==> config.mk <==
export PLATFORM = ihp-sg13g2
export DESIGN_NAME = load_store_unit
export DESIGN_NICKNAME = d
export VERILOG_FILES = /design/src/rtl/load_store_unit_pkg.sv /design/src/rtl/load_store_unit_align.sv /design/src/rtl/load_store_unit.sv
export SDC_FILE = /design/constraint.sdc
export NUM_CORES = 1
export LEC_CHECK = 0
export CORE_ASPECT_RATIO = 0.75
export CORE_MARGIN = 18
export CORE_UTILIZATION = 45
export DETAILED_ROUTE_END_ITERATION = 8
export DONT_BUFFER_PORTS = 1
export PLACE_DENSITY_LB_ADDON = 0.2
export SETUP_SLACK_MARGIN = 0.3
export SLEW_MARGIN = 20
export SYNTH_ARGS = -nofsm -noshare
export SYNTH_HDL_FRONTEND = slang
export SYNTH_SLANG_ARGS = --single-unit
==> constraint.sdc <==
create_clock -name clk -period 1.4 [get_ports clk]
set_input_delay 0.07 -clock clk [delete_from_list [all_inputs] [get_ports clk]]
set_output_delay 0.07 -clock clk [all_outputs]
set_load 0.02 [all_outputs]
==> src/rtl/load_store_unit_pkg.sv <==
// Shared definitions for the load/store unit: funct3 codes, FSM state encoding
// and the request legality check.
package lsu_defs;

    localparam logic [2:0] F3_B  = 3'd0;
    localparam logic [2:0] F3_H  = 3'd1;
    localparam logic [2:0] F3_W  = 3'd2;
    localparam logic [2:0] F3_BU = 3'd4;
    localparam logic [2:0] F3_HU = 3'd5;

    typedef enum logic [1:0] {
        ST_IDLE     = 2'b00,
        ST_LOAD     = 2'b01,
        ST_RMW_READ = 2'b10,
        ST_WRITE    = 2'b11
    } lsu_state_e;

    // Unsigned loads have no store counterpart, so funct3 4/5 are illegal for stores.
    function automatic logic lsu_req_err(
        input logic        we,
        input logic [2:0]  funct3,
        input logic [31:0] addr,
        input int unsigned addr_bits
    );
        logic bad_f3;
        logic misaligned;
        logic out_of_range;
        bad_f3       = 1'b0;
        misaligned   = 1'b0;
        out_of_range = ((addr >> addr_bits) != 32'd0);
        case (funct3)
            F3_B:  misaligned = 1'b0;
            F3_H:  misaligned = addr[0];
            F3_W:  misaligned = (addr[1:0] != 2'b00);
            F3_BU: bad_f3 = we;
            F3_HU: begin
                bad_f3     = we;
                misaligned = addr[0];
            end
            default: bad_f3 = 1'b1;
        endcase
        return bad_f3 | misaligned | out_of_range;
    endfunction

endpackage

==> src/rtl/load_store_unit_align.sv <==
// Combinational lane logic: load extract/extend and sub-word store merge,
// both little-endian within the 32-bit memory word.
module lsu_align
    import lsu_defs::*;
(
    input  logic [31:0] mem_r_data,
    input  logic [31:0] wdata,
    input  logic [1:0]  addr_lo,
    input  logic [2:0]  funct3,
    output logic [31:0] rdata,
    output logic [31:0] merged
);

    logic [4:0]  byte_sh_s;
    logic [4:0]  half_sh_s;
    logic [31:0] byte_word_s;
    logic [7:0]  byte_s;
    logic [15:0] half_s;
    logic [31:0] lane_mask_s;

    assign byte_sh_s   = {addr_lo, 3'b000};
    assign half_sh_s   = {addr_lo[1], 4'b0000};
    assign byte_word_s = mem_r_data >> byte_sh_s;
    assign byte_s      = byte_word_s[7:0];
    assign half_s      = addr_lo[1] ? mem_r_data[31:16] : mem_r_data[15:0];

    // Load data extraction with sign or zero extension
    always_comb begin
        rdata = 32'd0;
        case (funct3)
            F3_B:    rdata = {{24{byte_s[7]}}, byte_s};
            F3_H:    rdata = {{16{half_s[15]}}, half_s};
            F3_W:    rdata = mem_r_data;
            F3_BU:   rdata = {24'd0, byte_s};
            F3_HU:   rdata = {16'd0, half_s};
            default: rdata = 32'd0;
        endcase
    end

    // Store merge: replace the addressed lane of the word just read
    always_comb begin
        lane_mask_s = 32'hFFFF_FFFF;
        merged      = wdata;
        case (funct3)
            F3_B: begin
                lane_mask_s = 32'h0000_00FF << byte_sh_s;
                merged      = (mem_r_data & ~lane_mask_s) | ({24'd0, wdata[7:0]} << byte_sh_s);
            end
            F3_H: begin
                lane_mask_s = 32'h0000_FFFF << half_sh_s;
                merged      = (mem_r_data & ~lane_mask_s) | ({16'd0, wdata[15:0]} << half_sh_s);
            end
            default: begin
                lane_mask_s = 32'hFFFF_FFFF;
                merged      = wdata;
            end
        endcase
    end

endmodule

==> src/rtl/load_store_unit.sv <==
// RV32 load/store unit: one request at a time, word-granular memory accesses,
// read-modify-write for byte/half stores. Memory strobes decode from state only.
module load_store_unit
    import lsu_defs::*;
#(
    parameter int unsigned ADDR_BITS = 10
) (
    input  logic        clk,
    input  logic        rst,
    input  logic        req_valid,
    output logic        req_ready,
    input  logic        req_we,
    input  logic [2:0]  req_funct3,
    input  logic [31:0] req_addr,
    input  logic [31:0] req_wdata,
    output logic        resp_valid,
    output logic [31:0] resp_rdata,
    output logic        resp_err,
    output logic [31:0] mem_addr,
    output logic        mem_r_enb,
    output logic        mem_w_enb,
    output logic [31:0] mem_w_data,
    input  logic [31:0] mem_r_data
);

    lsu_state_e  state_r;
    lsu_state_e  state_nxt_s;
    logic [31:0] addr_r;
    logic [31:0] wdata_r;
    logic [31:0] merge_r;
    logic [2:0]  funct3_r;
    logic        we_r;
    logic        resp_valid_r;
    logic        resp_err_r;
    logic [31:0] resp_rdata_r;
    logic        accept_s;
    logic        err_s;
    logic [31:0] align_rdata_s;
    logic [31:0] align_merged_s;

    assign accept_s = req_valid && (state_r == ST_IDLE);
    assign err_s    = lsu_req_err(req_we, req_funct3, req_addr, ADDR_BITS);

    lsu_align u_align (
        .mem_r_data (mem_r_data),
        .wdata      (wdata_r),
        .addr_lo    (addr_r[1:0]),
        .funct3     (funct3_r),
        .rdata      (align_rdata_s),
        .merged     (align_merged_s)
    );

    // State register
    always_ff @(posedge clk) begin
        if (!rst) begin
            state_r <= ST_IDLE;
        end else begin
            state_r <= state_nxt_s;
        end
    end

    // Next-state decode; erroneous requests never leave IDLE
    always_comb begin
        state_nxt_s = state_r;
        case (state_r)
            ST_IDLE: begin
                if (accept_s && !err_s) begin
                    if (!req_we) begin
                        state_nxt_s = ST_LOAD;
                    end else if (req_funct3 == F3_W) begin
                        state_nxt_s = ST_WRITE;
                    end else begin
                        state_nxt_s = ST_RMW_READ;
                    end
                end else begin
                    state_nxt_s = ST_IDLE;
                end
            end
            ST_LOAD:     state_nxt_s = ST_IDLE;
            ST_RMW_READ: state_nxt_s = ST_WRITE;
            ST_WRITE:    state_nxt_s = ST_IDLE;
            default:     state_nxt_s = ST_IDLE;
        endcase
    end

    // Moore decode of handshake and memory strobes
    always_comb begin
        req_ready  = 1'b0;
        mem_r_enb  = 1'b0;
        mem_w_enb  = 1'b0;
        mem_addr   = 32'd0;
        mem_w_data = 32'd0;
        case (state_r)
            ST_IDLE: req_ready = 1'b1;
            ST_LOAD, ST_RMW_READ: begin
                mem_r_enb = 1'b1;
                mem_addr  = {addr_r[31:2], 2'b00};
            end
            ST_WRITE: begin
                mem_w_enb  = 1'b1;
                mem_addr   = {addr_r[31:2], 2'b00};
                mem_w_data = merge_r;
            end
            default: req_ready = 1'b0;
        endcase
    end

    // Request latch, merge buffer and registered response
    always_ff @(posedge clk) begin
        if (!rst) begin
            addr_r       <= 32'd0;
            wdata_r      <= 32'd0;
            merge_r      <= 32'd0;
            funct3_r     <= 3'd0;
            we_r         <= 1'b0;
            resp_valid_r <= 1'b0;
            resp_rdata_r <= 32'd0;
            resp_err_r   <= 1'b0;
        end else begin
            resp_valid_r <= 1'b0;
            resp_rdata_r <= 32'd0;
            resp_err_r   <= 1'b0;
            case (state_r)
                ST_IDLE: begin
                    if (accept_s) begin
                        addr_r       <= req_addr;
                        wdata_r      <= req_wdata;
                        funct3_r     <= req_funct3;
                        we_r         <= req_we;
                        merge_r      <= req_wdata;
                        resp_valid_r <= err_s;
                        resp_err_r   <= err_s;
                    end
                end
                ST_LOAD: begin
                    resp_valid_r <= 1'b1;
                    resp_rdata_r <= we_r ? 32'd0 : align_rdata_s;
                end
                ST_RMW_READ: merge_r <= align_merged_s;
                ST_WRITE:    resp_valid_r <= 1'b1;
                default:     resp_valid_r <= 1'b0;
            endcase
        end
    end

    assign resp_valid = resp_valid_r;
    assign resp_rdata = resp_rdata_r;
    assign resp_err   = resp_err_r;

endmodule

# == Word-level counts from Yosys, hierarchy flattened ==
# Index checks and enable logic that the tools add are counted.
# totals
regBits,136
# classes
eq_ne,12
shift,5
n_mux,18
n_bitwise,10
n_reduce_logical,19
# ops
op,count
32-bit case mux with 5 select lines,1
32-bit case mux with 2 select lines,2
32-bit two-way mux,3
32-bit bitwise AND,2
32-bit NOT,2
32-bit bitwise OR,2
32-bit nonzero test,1
16-bit by 5-bit left shift with 32-bit output,1
"16-bit by 5-bit left shift with 32-bit output, first input constant",1
8-bit by 5-bit left shift with 32-bit output,1
"8-bit by 5-bit left shift with 32-bit output, first input constant",1
32-bit by 5-bit >> shifter with 8-bit output,1
16-bit two-way mux,1
"3-bit equality test, second input constant",4
3-bit OR reduction,3
2-bit OR reduction,4
"3-bit by 1-bit equality test with 1-bit output, second input constant",2
"3-bit by 2-bit equality test with 1-bit output, second input constant",2
3-bit zero test,2
1-bit case mux with 2 select lines,3
2-bit case mux with 3 select lines,1
2-bit AND reduction,3
1-bit two-way mux,5
"2-bit equality test, second input constant",2
9 further kinds,14

# == Logic depth before layout (Yosys ltp) ==
# Gate-level depths: netlist of run 1.
# depth
ltp_word,9
mapped_depth,9

# == By module ==
# A second synthesis of run 1 with hierarchy kept.
# hier_totals
cells_unflattened,900
area_unflattened_um2,13869.8
# by_module_without_submodules
mod,n_inst,cells_each,area_each_um2,seq_area_each_um2
load_store_unit,1,692,11503.3,6662.5
lsu_align,1,208,2366.5,0.0

# == Least setup slack after synthesis of run 1 ==
# Ideal clock, no wire load.
# synth_path
kind,register to register
start,register funct3_r[2]
end,register merge_r[9]
arrival_time_ns,0.947
path_slack_ns,0.336
path_stages_with_launch,7
cell_sequence,dfrbpq_1 > buf_16 > or3_1 > nor3_2 > a22oi_1 > a221oi_1 > a21o_1
# synth_between
elab_chain_len,3
# synth_lines
item,line_no,text
"start, declared",load_store_unit.sv:31,logic [2:0] funct3_r;
"start signal, assigned",load_store_unit.sv:128,funct3_r <= req_funct3;
3-bit by 1-bit equality test with 1-bit output or 3-bit zero test (tied branches),n/a,
32-bit case mux with 2 select lines *,load_store_unit_align.sv:44,case (funct3)
32-bit case mux with 2 select lines *,load_store_unit.sv:123,case (state_r)
"end signal, assigned",load_store_unit.sv:130,merge_r <= req_wdata;
"end signal, assigned",load_store_unit.sv:139,ST_RMW_READ: merge_r <= align_merged_s;
"end, declared",load_store_unit.sv:30,logic [31:0] merge_r;
# Every way passes the cells marked *; elsewhere a longest branch is shown, timed or not.
# A chain may end at the register's enable or synchronous reset.

# == Worst setup path after layout of run 1 ==
# layout_path
start,register state_r[1]
end,register state_r[0]
# layout_between
elab_chain_len,5
# layout_lines
item,line_no,text
"start, declared",load_store_unit.sv:26,lsu_state_e state_r;
"start signal, assigned",load_store_unit.sv:58,state_r <= state_nxt_s;
2-bit zero test,"load_store_unit.sv:41, load_store_unit.sv:65",
1-bit logical AND,load_store_unit.sv:41,assign accept_s = req_valid && (state_r == ST_IDLE);
1-bit logical AND,load_store_unit.sv:67,if (accept_s && !err_s) begin
2-bit two-way mux,load_store_unit.sv:67,
2-bit case mux with 3 select lines *,load_store_unit.sv:65,case (state_r)
# Marks and branches as above.

==> results of run 1 <==
state kept, by name (all words and copies together) (netlist names):
register    flops
resp_valid      1
resp_rdata     32
we_r            1
funct3_r        3
state_r         2
merge_r        32
resp_err        1
wdata_r        32
addr_r         32
power groups by stage:
stage	clock network (W)	logic (W)	registers [W]
after detailed placement	0	0.000505	0.00556
after CTS	0.00487	0.000781	0.00552
final	0.00485	0.000930	0.00552
after global routing	0.00507	0.000995	0.00553
after global placement	0	0.000503	0.00555
after floorplan	0	0.000451	0.00552
critical path, stage by stage (launching register included):
cell and delay, ns:
dfrbpq_2 0.21, nor2_2 0.09, buf_2 0.12, and2_2 0.16
buf_8 0.10, buf_16 0.07, nand3_1 0.10, o21ai_1 0.17
placed cells by master (no fill, tap or decap), drive strengths merged:
master,netlist,layout
dlygate4sd3,0,106
o21ai,20,20
nand2,169,169
nor3,5,5
a22oi,31,31
a221oi,13,13
a21o,16,16
xor2,1,1
or2,2,2
and2,37,37
nand2b,14,14
or4,1,1
mux4,7,7
inv,23,31
and3,3,3
nand3,19,19
or3,1,1
nor4,13,13
a21oi,129,129
tiehi,1,136
nand4,8,8
mux2,21,21
tielo,1,2
buf,72,198
nor2,37,37
dfrbpq,136,136
nor2b,34,34
how the worst max path moves through the flow:
stage           startpoint  depth (start not counted)              to  slack [ns]
5_1_grt         state_r[1]                          5     merge_r[17]        0.15
2_1_floorplan  funct3_r[2]                          6      merge_r[9]        0.34
4_1_cts         state_r[1]                          3  mem_w_data[12]        0.20
3_5_place_dp    state_r[0]                          5  resp_rdata[21]         0.1
3_3_place_gp    state_r[0]                          5  resp_rdata[24]        0.14
6_report        state_r[1]                          7      state_r[0]        0.22
layer usage:
| layer | up-vias | GRT usage (%) | routed length (um) |
|---|---|---|---|
| Metal1 | 3513 | - | - |
| Metal2 | 3379 | 25.66 | 19110 |
| Metal3 | 265 | 19.00 | 17670 |
| Metal4 | 0 | 0.4498 | 1541 |
| Metal5 | - | 0 | 0 |
area by class of cell:
class | instances | area (um2) | share of cell area [%]
Clock inverter | 8 | 43.55 | 0.2281
Sequential cell | 136 | 6675 | 34.96
Clock buffer | 49 | 1504 | 7.878
Timing Repair Buffer | 255 | 3714 | 19.45
Inverter | 23 | 134.3 | 0.7032
Tie cell | 138 | 1002 | 5.246
Multi-Input combinational cell | 581 | 6020 | 31.53
repair_timing:
item	CTS	global route
resized for setup	113	135
pin swaps	17	36
setup endpoints to repair	180	170
hold endpoints to repair	135	1
setup buffers	26	29
hold buffers	105	1
cell families (layout without fill, tap and decap cells):
logic type / Yosys count / in the layout / share of synthesized area (%)
compound gates: 209 / 209 / 15.69
xor+xnor: 1 / 1 / 0.1092
other cells: 2 / 138 / 0.1092
buf+inv: 95 / 335 / 7.686
mux: 28 / 28 / 4.873
simple gates: 343 / 343 / 21.41
flops: 136 / 136 / 50.13
through the flow:
stage | hold WS, ns | instances
after global routing | 0.01800 | 1190
after detailed placement | 0.1821 | 967
after floorplan | 0.1758 | 950
after CTS | 0.0002896 | 1155
final | 0.01193 | 1190
after global placement | 0.1786 | 967
==> flow_summary.ini, run 1 <==
[status]
violations = fanout limit
status = complete, but fails checks

[pwr]
seq_power_share_pct = 48.9
p_leak_nw = 786.9
powerDensity_mw_per_mm2 = 591.7
power_frac_comb_pct = 8.2
fin_total_pwr_w = 0.01130
peakVddDrop_mv = 10.04
p_sw_share_pct = 17.40
p_clk_share_pct = 42.9
p_switching_w = 0.001966
internal_power_w = 0.009331

[critical_path]
r2r-start = state_r[1]
reg2reg_to = state_r[0]
r2r_cells = 7
worstPathArrival_ns = 1.39
end_kind = flip-flop
critPathMaxFanout = 7
critPathKind = flip-flop to flip-flop
worstPathRequired_ns = 1.61
r2r_slack_ns = 0.22
worstSetupStartpointType = flip-flop

[logic_synthesis]
ys.flop_type = dfrbpq_1
ys_types = 37
synth_top_area_share_pct = 50.13
yosysSeqAreaShare_pct = 50.13
avgSynthCellArea_um2 = 16.33
netlist_top_cells_area = dfrbpq_1 (50%), nand2_1 (9.2%), a21oi_1 (8.7%)
ys_seq_elements = 136
synth_common_cells = nand2_1 (169), dfrbpq_1 (136), a21oi_1 (128), and2_1 (37)
netlist_area_mm2 = 0.01329
syn_inst = 814
ys_warn_count = 1
synth_top_area_cell = dfrbpq_1
yosysMostFrequentCell = nand2_1

[grt]
grt_max_degree = 29
antenna_found_initial = 0
grt_usage_pct = 11.09
gr-total-overflow = 0
grt_pass1_vias = 6987
grt_first_pass_wirelength_um = 53590

[clocking]
ctsHtreeMaxLevel = 5
cts_tree = done
cts_buffers = 49
ctsLongestPathBuffers = 3
cts_root_buffer = buf_8
cts.sinks = 136
clk_latency_ns = 0.38
cts.clk_slew.worst_paths_ns = 0.03

[die]
fp-row-count = 39
die_h_um = 184.8
tap_cells = 0
die_area_mm2 = 0.04334
initial_core_util_pct = 45.59
design.core.area_mm2 = 0.02915
die_w_um = 234.5
io_pins = 204

[worst_hold_path]
hold_depth = 3
hold_end = merge_r[10]
min-delay-start = mem_r_data[10]
hold_path.class = primary input to flip-flop

[layout]
nets = 1287
antenna_cells = 0
design_area_mm2 = 0.01909
nFillCells = 1414
post-route-util_pct = 65.49
areaGrowthSynthToFinish_pct = 43.64
drive_gt1_share_pct = 22.52

[timing]
finalHoldViolations = 0
final.setup.tns_ns = 0
slew_headroom_pct = 89.40
timing.fmax_mhz = 846.4
drv_slew = 0
setup_ws_ns = 0.2185
rsz0062_at_grt = true
clock_skew_ns = 0.01505
worstMarginPinSlew_ns = 0.2658
period_share_pct = 84.39
setup_violations = 0
fin_crit_ns = 1.182
drv_fanout = 1

[detailed_routing]
vias_per_cell = 6.014
routedWlPerCell_um = 32.20
drt_iter0_drc = 416
vias = 7157
drc = 0
drt-total-wl_um = 38320
drt.antenna.violating_nets = 0
dr.pass1.iters = 5

[run]
max-cap-violations = 0

[placed_design]
dp_hpwl_um = 27100
pre_cts_slack_ns = 0.09969
routabilityCongestion = 0.5129
portBuffers = 0
place_area_mm2 = 0.01409
(Power assumes the default switching activity.)
==> inputs of run 2 (changes only) <==
==> constraint.sdc (replaced) <==
create_clock -name clk -period 1.1 [get_ports clk]
set_input_delay 0.055 -clock clk [delete_from_list [all_inputs] [get_ports clk]]
set_output_delay 0.055 -clock clk [all_outputs]
set_load 0.02 [all_outputs]
==> run 2 against run 1 <==
The run ends with fanout limit, setup timing unresolved. Clock power is 29% higher. Core utilization is 9.5 points higher. Sequential cell count stayed put. Global-route usage is 1.2 points higher. Via count is 8.5% higher. Wire length is 13% higher. Maximum frequency is 7.3% lower. Critical endpoint is now merge_r[8]. Sequential share of layout area is 4.4 points lower. Highest routed layer is now Metal5. Sequential power is 27% higher.
==> flow_summary.ini, run 2 (same netlist as run 1, synthesis figures left out) <==
[status]
status = complete, but fails checks
violations = fanout limit, setup timing

[pwr]
p_sw_share_pct = 18.48
seq_power_share_pct = 47.3
p_clk_share_pct = 42.1
power_frac_comb_pct = 10.6
peakVddDrop_mv = 22.98
fin_total_pwr_w = 0.01487
p_leak_nw = 707.0
p_switching_w = 0.002748
powerDensity_mw_per_mm2 = 680.5
internal_power_w = 0.01212

[layout]
post-route-util_pct = 74.98
design_area_mm2 = 0.02186
antenna_cells = 0
multiInputGateArea_mm2 = 0.006828
layout.cells.most_common = tiehi
nFillCells = 1110
regArea_mm2 = 0.006675
drive_gt1_share_pct = 40.38
areaGrowthSynthToFinish_pct = 64.44
nets = 1358
final_cell_mix = tiehi (136), dfrbpq_1 (129), dlygate4sd3_1 (102)

[critical_path]
r2r_slack_ns = -0.17
path_delay_family = buffers and inverters
worstSetupStartpointType = flip-flop
worst_path_max_delay_cell = dfrbpq_2
worstPathArrival_ns = 1.53
max_stage_delay_ns = 0.20
crit_top_cell = buf_1
crit_buf_inv = 8
critPathKind = flip-flop to flip-flop
end_kind = flip-flop
cp_cell_sequence = buf_2 -> buf_2 -> buf_1 -> buf_1 -> buf_1 -> buf_1 -> nor2_2 -> buf_8 -> buf_1 -> nand2b_1 -> a21oi_2 -> a21o_1
critPathMaxFanout = 8
worstPathRequired_ns = 1.35

[detailed_routing]
routedWlPerCell_um = 34.19
drt-total-wl_um = 43190
drt.antenna.violating_nets = 0
drc = 0
vias_per_cell = 6.149
vias = 7766
dr_wl_metal3_um = 18360
metal2_length_um = 21380
wl_metal4_um = 3355
drt_iter0_drc = 654
dr.pass1.iters = 4

[die]
initial_core_util_pct = 45.59
io_pins = 204
design.core.area_mm2 = 0.02915
fp-row-count = 39
die_h_um = 184.8
tap_cells = 0
die_w_um = 234.5
die_area_mm2 = 0.04334

[grt]
grt_pass1_vias = 7747
grt_usage_pct = 12.31
antenna_found_initial = 0
grt_max_degree = 29
gr-total-overflow = 0
grt_first_pass_wirelength_um = 59390

[timing]
slew_headroom_pct = 89.17
setup_ws_ns = -0.1744
timing.fmax_mhz = 784.7
worstMarginPinSlew_ns = 0.2716
period_share_pct = 115.9
setup_violations = 170
drv_slew = 0
final.setup.tns_ns = -10.20
clock_skew_ns = 0.01105
finalHoldViolations = 0
fin_crit_ns = 1.274
rsz0062_at_grt = true
hold_slack_ns = 0.01708
drv_fanout = 1

[placed_design]
portBuffers = 0
place_area_mm2 = 0.01523
dp_hpwl_um = 27870
routabilityCongestion = 0.5072

[clocking]
clk_latency_ns = 0.38
cts_tree = done
ctsLongestPathBuffers = 3
cts_buffers = 49
cts_root_buffer = buf_8
cts.clk_slew.worst_paths_ns = 0.03
cts.sinks = 136
ctsHtreeMaxLevel = 5

[run]
max-cap-violations = 0

[worst_hold_path]
hold_path.class = primary input to flip-flop
-- run 2: metal layers --
metal | GRT usage, % | part of all wire (%) | up-vias
Metal2 | 30.27 | 50 | 3654
Metal4 | 0.7667 | 7.8 | 15
Metal3 | 19.49 | 43 | 440
Metal1 | - | - | 3657
Metal5 | 0 | 0.22 | -
-- run 2: stage by stage --
stage | setup WS [ns] | std cells
floorplan | 0.05092 | 950
global placement | -0.05099 | 1015
detailed placement | -0.05482 | 1015
CTS | -0.06615 | 1239
global route | -0.2812 | 1263
finish | -0.1744 | 1263
-- run 2: power by group through the flow --
stage	clock network (W)	registers [W]	logic, W
2_1_floorplan	0	0.00703	0.000691
3_3_place_gp	0	0.00707	0.000766
3_5_place_dp	0	0.00707	0.000773
4_1_cts	0.00626	0.00703	0.00139
5_1_grt	0.00655	0.00705	0.00166
6_report	0.00627	0.00703	0.00157
-- run 2: worst register-to-register path, delay by kind of cell (launching register included) --
kind	cells	stage delay [ns]
compound gates	2	0.13
buf+inv	8	0.67
flops	1	0.20
simple gates	2	0.14
-- run 2: worst paths after layout --
path,start,depth (start not counted),end
hold reg to reg,addr_r[7],2,addr_r[7]
setup reg to reg,state_r[0],12,merge_r[8]
setup / recovery,state_r[0],12,merge_r[8]
hold / removal,mem_r_data[20],3,merge_r[20]
-- run 2: layout make-up --
cell class	count	share of cell area [%]
multi-input cells	581	31.24
clock inverters	8	0.1992
clock buffers	51	6.948
tie cells	138	4.582
repair buffers	326	25.84
inverters	23	0.6558
flip-flops and latches	136	30.54
-- run 2: what timing repair did --
| item | 4_1_cts | 5_1_grt |
|---|---|---|
| pin swaps | 80 | 42 |
| setup buffers | 63 | 19 |
| resized for setup | 269 | 112 |
| setup endpoints to repair | 201 | 201 |
| endpoints found under the hold margin | 135 | 0 |
| hold buffers | 102 | 0 |
==> inputs of run 3 (changes only) <==
--- a/config.mk
+++ b/config.mk
@@ -6,7 +6,7 @@
 export NUM_CORES = 1
 export LEC_CHECK = 0
 export CORE_ASPECT_RATIO = 0.75
-export CORE_MARGIN = 18
+export CORE_MARGIN = 30
 export CORE_UTILIZATION = 45
 export DETAILED_ROUTE_END_ITERATION = 8
 export DONT_BUFFER_PORTS = 1
==> run 3 against run 2 <==
The run still ends with fanout limit, setup timing unresolved. Core utilization fell by 0.67 points. Non-clock buffer count fell by 12. Sequential power barely moved. Highest routed layer unchanged.
==> flow_summary.ini, run 3 (same netlist as run 1, synthesis figures left out) <==
[die]
die_w_um = 258.5
io_pins = 204
initial_core_util_pct = 45.59
tap_cells = 0
design.core.area_mm2 = 0.02915
die_area_mm2 = 0.05398
die_h_um = 208.8
fp-row-count = 39

[worst_hold_path]
hold_depth = 3
hold_path.class = primary input to flip-flop
min-delay-start = rst
hold_end = merge_r[26]

[critical_path]
r2r_slack_ns = -0.06
r2r-start = state_r[0]
worstPathArrival_ns = 1.40
reg2reg_to = resp_rdata[27]
worst_path_max_delay_cell = or4_1
worstSetupStartpointType = flip-flop
critPathKind = flip-flop to flip-flop
worstPathRequired_ns = 1.34
critPathMaxFanout = 8
end_kind = flip-flop
max_stage_delay_ns = 0.27
cp_cell_sequence = buf_2 -> inv_4 -> or4_1 -> nand2b_2 -> buf_8 -> a21oi_2
r2r_cells = 6

[status]
violations = fanout limit, setup timing
status = complete, but fails checks

[grt]
gr-total-overflow = 0
grt_max_degree = 29
grt_usage_pct = 10.19
grt_first_pass_wirelength_um = 61440
antenna_found_initial = 0
grt_pass1_vias = 7755

[clocking]
cts_buffers = 49
cts_tree = done
cts.clk_slew.worst_paths_ns = 0.03
ctsHtreeMaxLevel = 5
ctsLongestPathBuffers = 3
clk_latency_ns = 0.37
cts.sinks = 136
cts_root_buffer = buf_8

[timing]
drv_fanout = 1
fin_crit_ns = 1.164
period_share_pct = 105.8
rsz0062_at_grt = true
clock_skew_ns = 0.006588
finalHoldViolations = 0
worstMarginPinSlew_ns = 0.2872
drv_slew = 0
timing.fmax_mhz = 858.9
slew_headroom_pct = 88.55
setup_violations = 58
setup_ws_ns = -0.06432

[detailed_routing]
drc = 0
vias = 7533
drt_iter0_drc = 661
vias_per_cell = 6.022
routedWlPerCell_um = 35.15
drt.antenna.violating_nets = 0
dr.pass1.iters = 5
drt-total-wl_um = 43970

[run]
max-cap-violations = 0

[layout]
nets = 1346
drive_gt1_share_pct = 39.81
areaGrowthSynthToFinish_pct = 62.98
antenna_cells = 0
layout.cells.most_common = tiehi
final_cell_mix = tiehi (136), dfrbpq_1 (130), nand2_2 (115)
post-route-util_pct = 74.31
instances_no_fill = 1251

[pwr]
peakVddDrop_mv = 9.334
p_leak_nw = 710.4
powerDensity_mw_per_mm2 = 683.8

[placed_design]
dp.cells = 1021
routabilityCongestion = 0.5426
dp_hpwl_um = 30150
portBuffers = 0
## run 3: cell count changes in the layout (fill, tap and decap cells not counted), sizes merged
cell	previous run	this run
buf	275	259
dlygate4sd3	102	106
## run 3: cell type report
cell class | count | area (um2)
Clock buffer | 51 | 1519
Clock inverter | 8 | 43.55
Fill cell | 1156 | 7490
Inverter | 23 | 150.6
Multi-Input combinational cell | 581 | 6813
Sequential cell | 136 | 6673
Tie cell | 138 | 1002
Timing Repair Buffer | 314 | 5463
## run 3: critical path: cells and delay by family (launching register included)
| kind | cells | cell delay, ns |
|---|---|---|
| and+or+nand+nor | 2 | 0.47 |
| AOI/OAI and AO/OA | 1 | 0.08 |
| DFF | 1 | 0.21 |
| buffers and inverters | 3 | 0.28 |
## run 3: worst max-delay path by stage
| stage | slack, ns | to | cells after the start | start |
|---|---|---|---|---|
| 2_1_floorplan | 0.05 | merge_r[9] | 6 | funct3_r[2] |
| 3_3_place_gp | -0.05 | merge_r[30] | 7 | funct3_r[0] |
| 3_5_place_dp | -0.07 | merge_r[2] | 5 | state_r[0] |
| 4_1_cts | -0.03 | mem_w_data[16] | 4 | state_r[1] |
| 5_1_grt | -0.11 | merge_r[31] | 7 | funct3_r[0] |
| 6_report | -0.06 | resp_rdata[27] | 6 | state_r[0] |
## run 3: metal layers
layer	global-route usage (%)	wire, um	vias to the layer above
Metal5	0	205	-
Metal1	-	-	3641
Metal2	24.19	22250	3530
Metal4	0.6418	2719	21
Metal3	16.63	18790	341
## run 3: per-stage QoR
step           setup TNS [ns]  hold slack (ns)  worst slack, ns  total power [W]  cell area (um2)
2_1_floorplan               0           0.1582          0.05092         0.007722            15150
3_3_place_gp          -0.4026           0.1592         -0.04979         0.007813            15190
3_5_place_dp           -1.104           0.1630         -0.07005         0.007823            15190
4_1_cts               -0.6991         0.009310         -0.02960          0.01464            20620
5_1_grt                -5.650          0.02976          -0.1116          0.01519            21660
6_report               -1.030          0.02668         -0.06432          0.01481            21660
## run 3: where the power goes
part	internal (W)	switching [W]
sequential	0.00693	0.000107
combinational	0.000826	0.000716
clock	0.00435	0.00188
total	0.0121	0.00271
## run 3: timing repair
| action | CTS | global route |
|---|---|---|
| setup endpoints to repair | 201 | 201 |
| pin swaps | 60 | 44 |
| hold buffers | 104 | 2 |
| endpoints found under the hold margin | 136 | 2 |
| gates resized for setup | 249 | 125 |
| setup buffers | 46 | 12 |
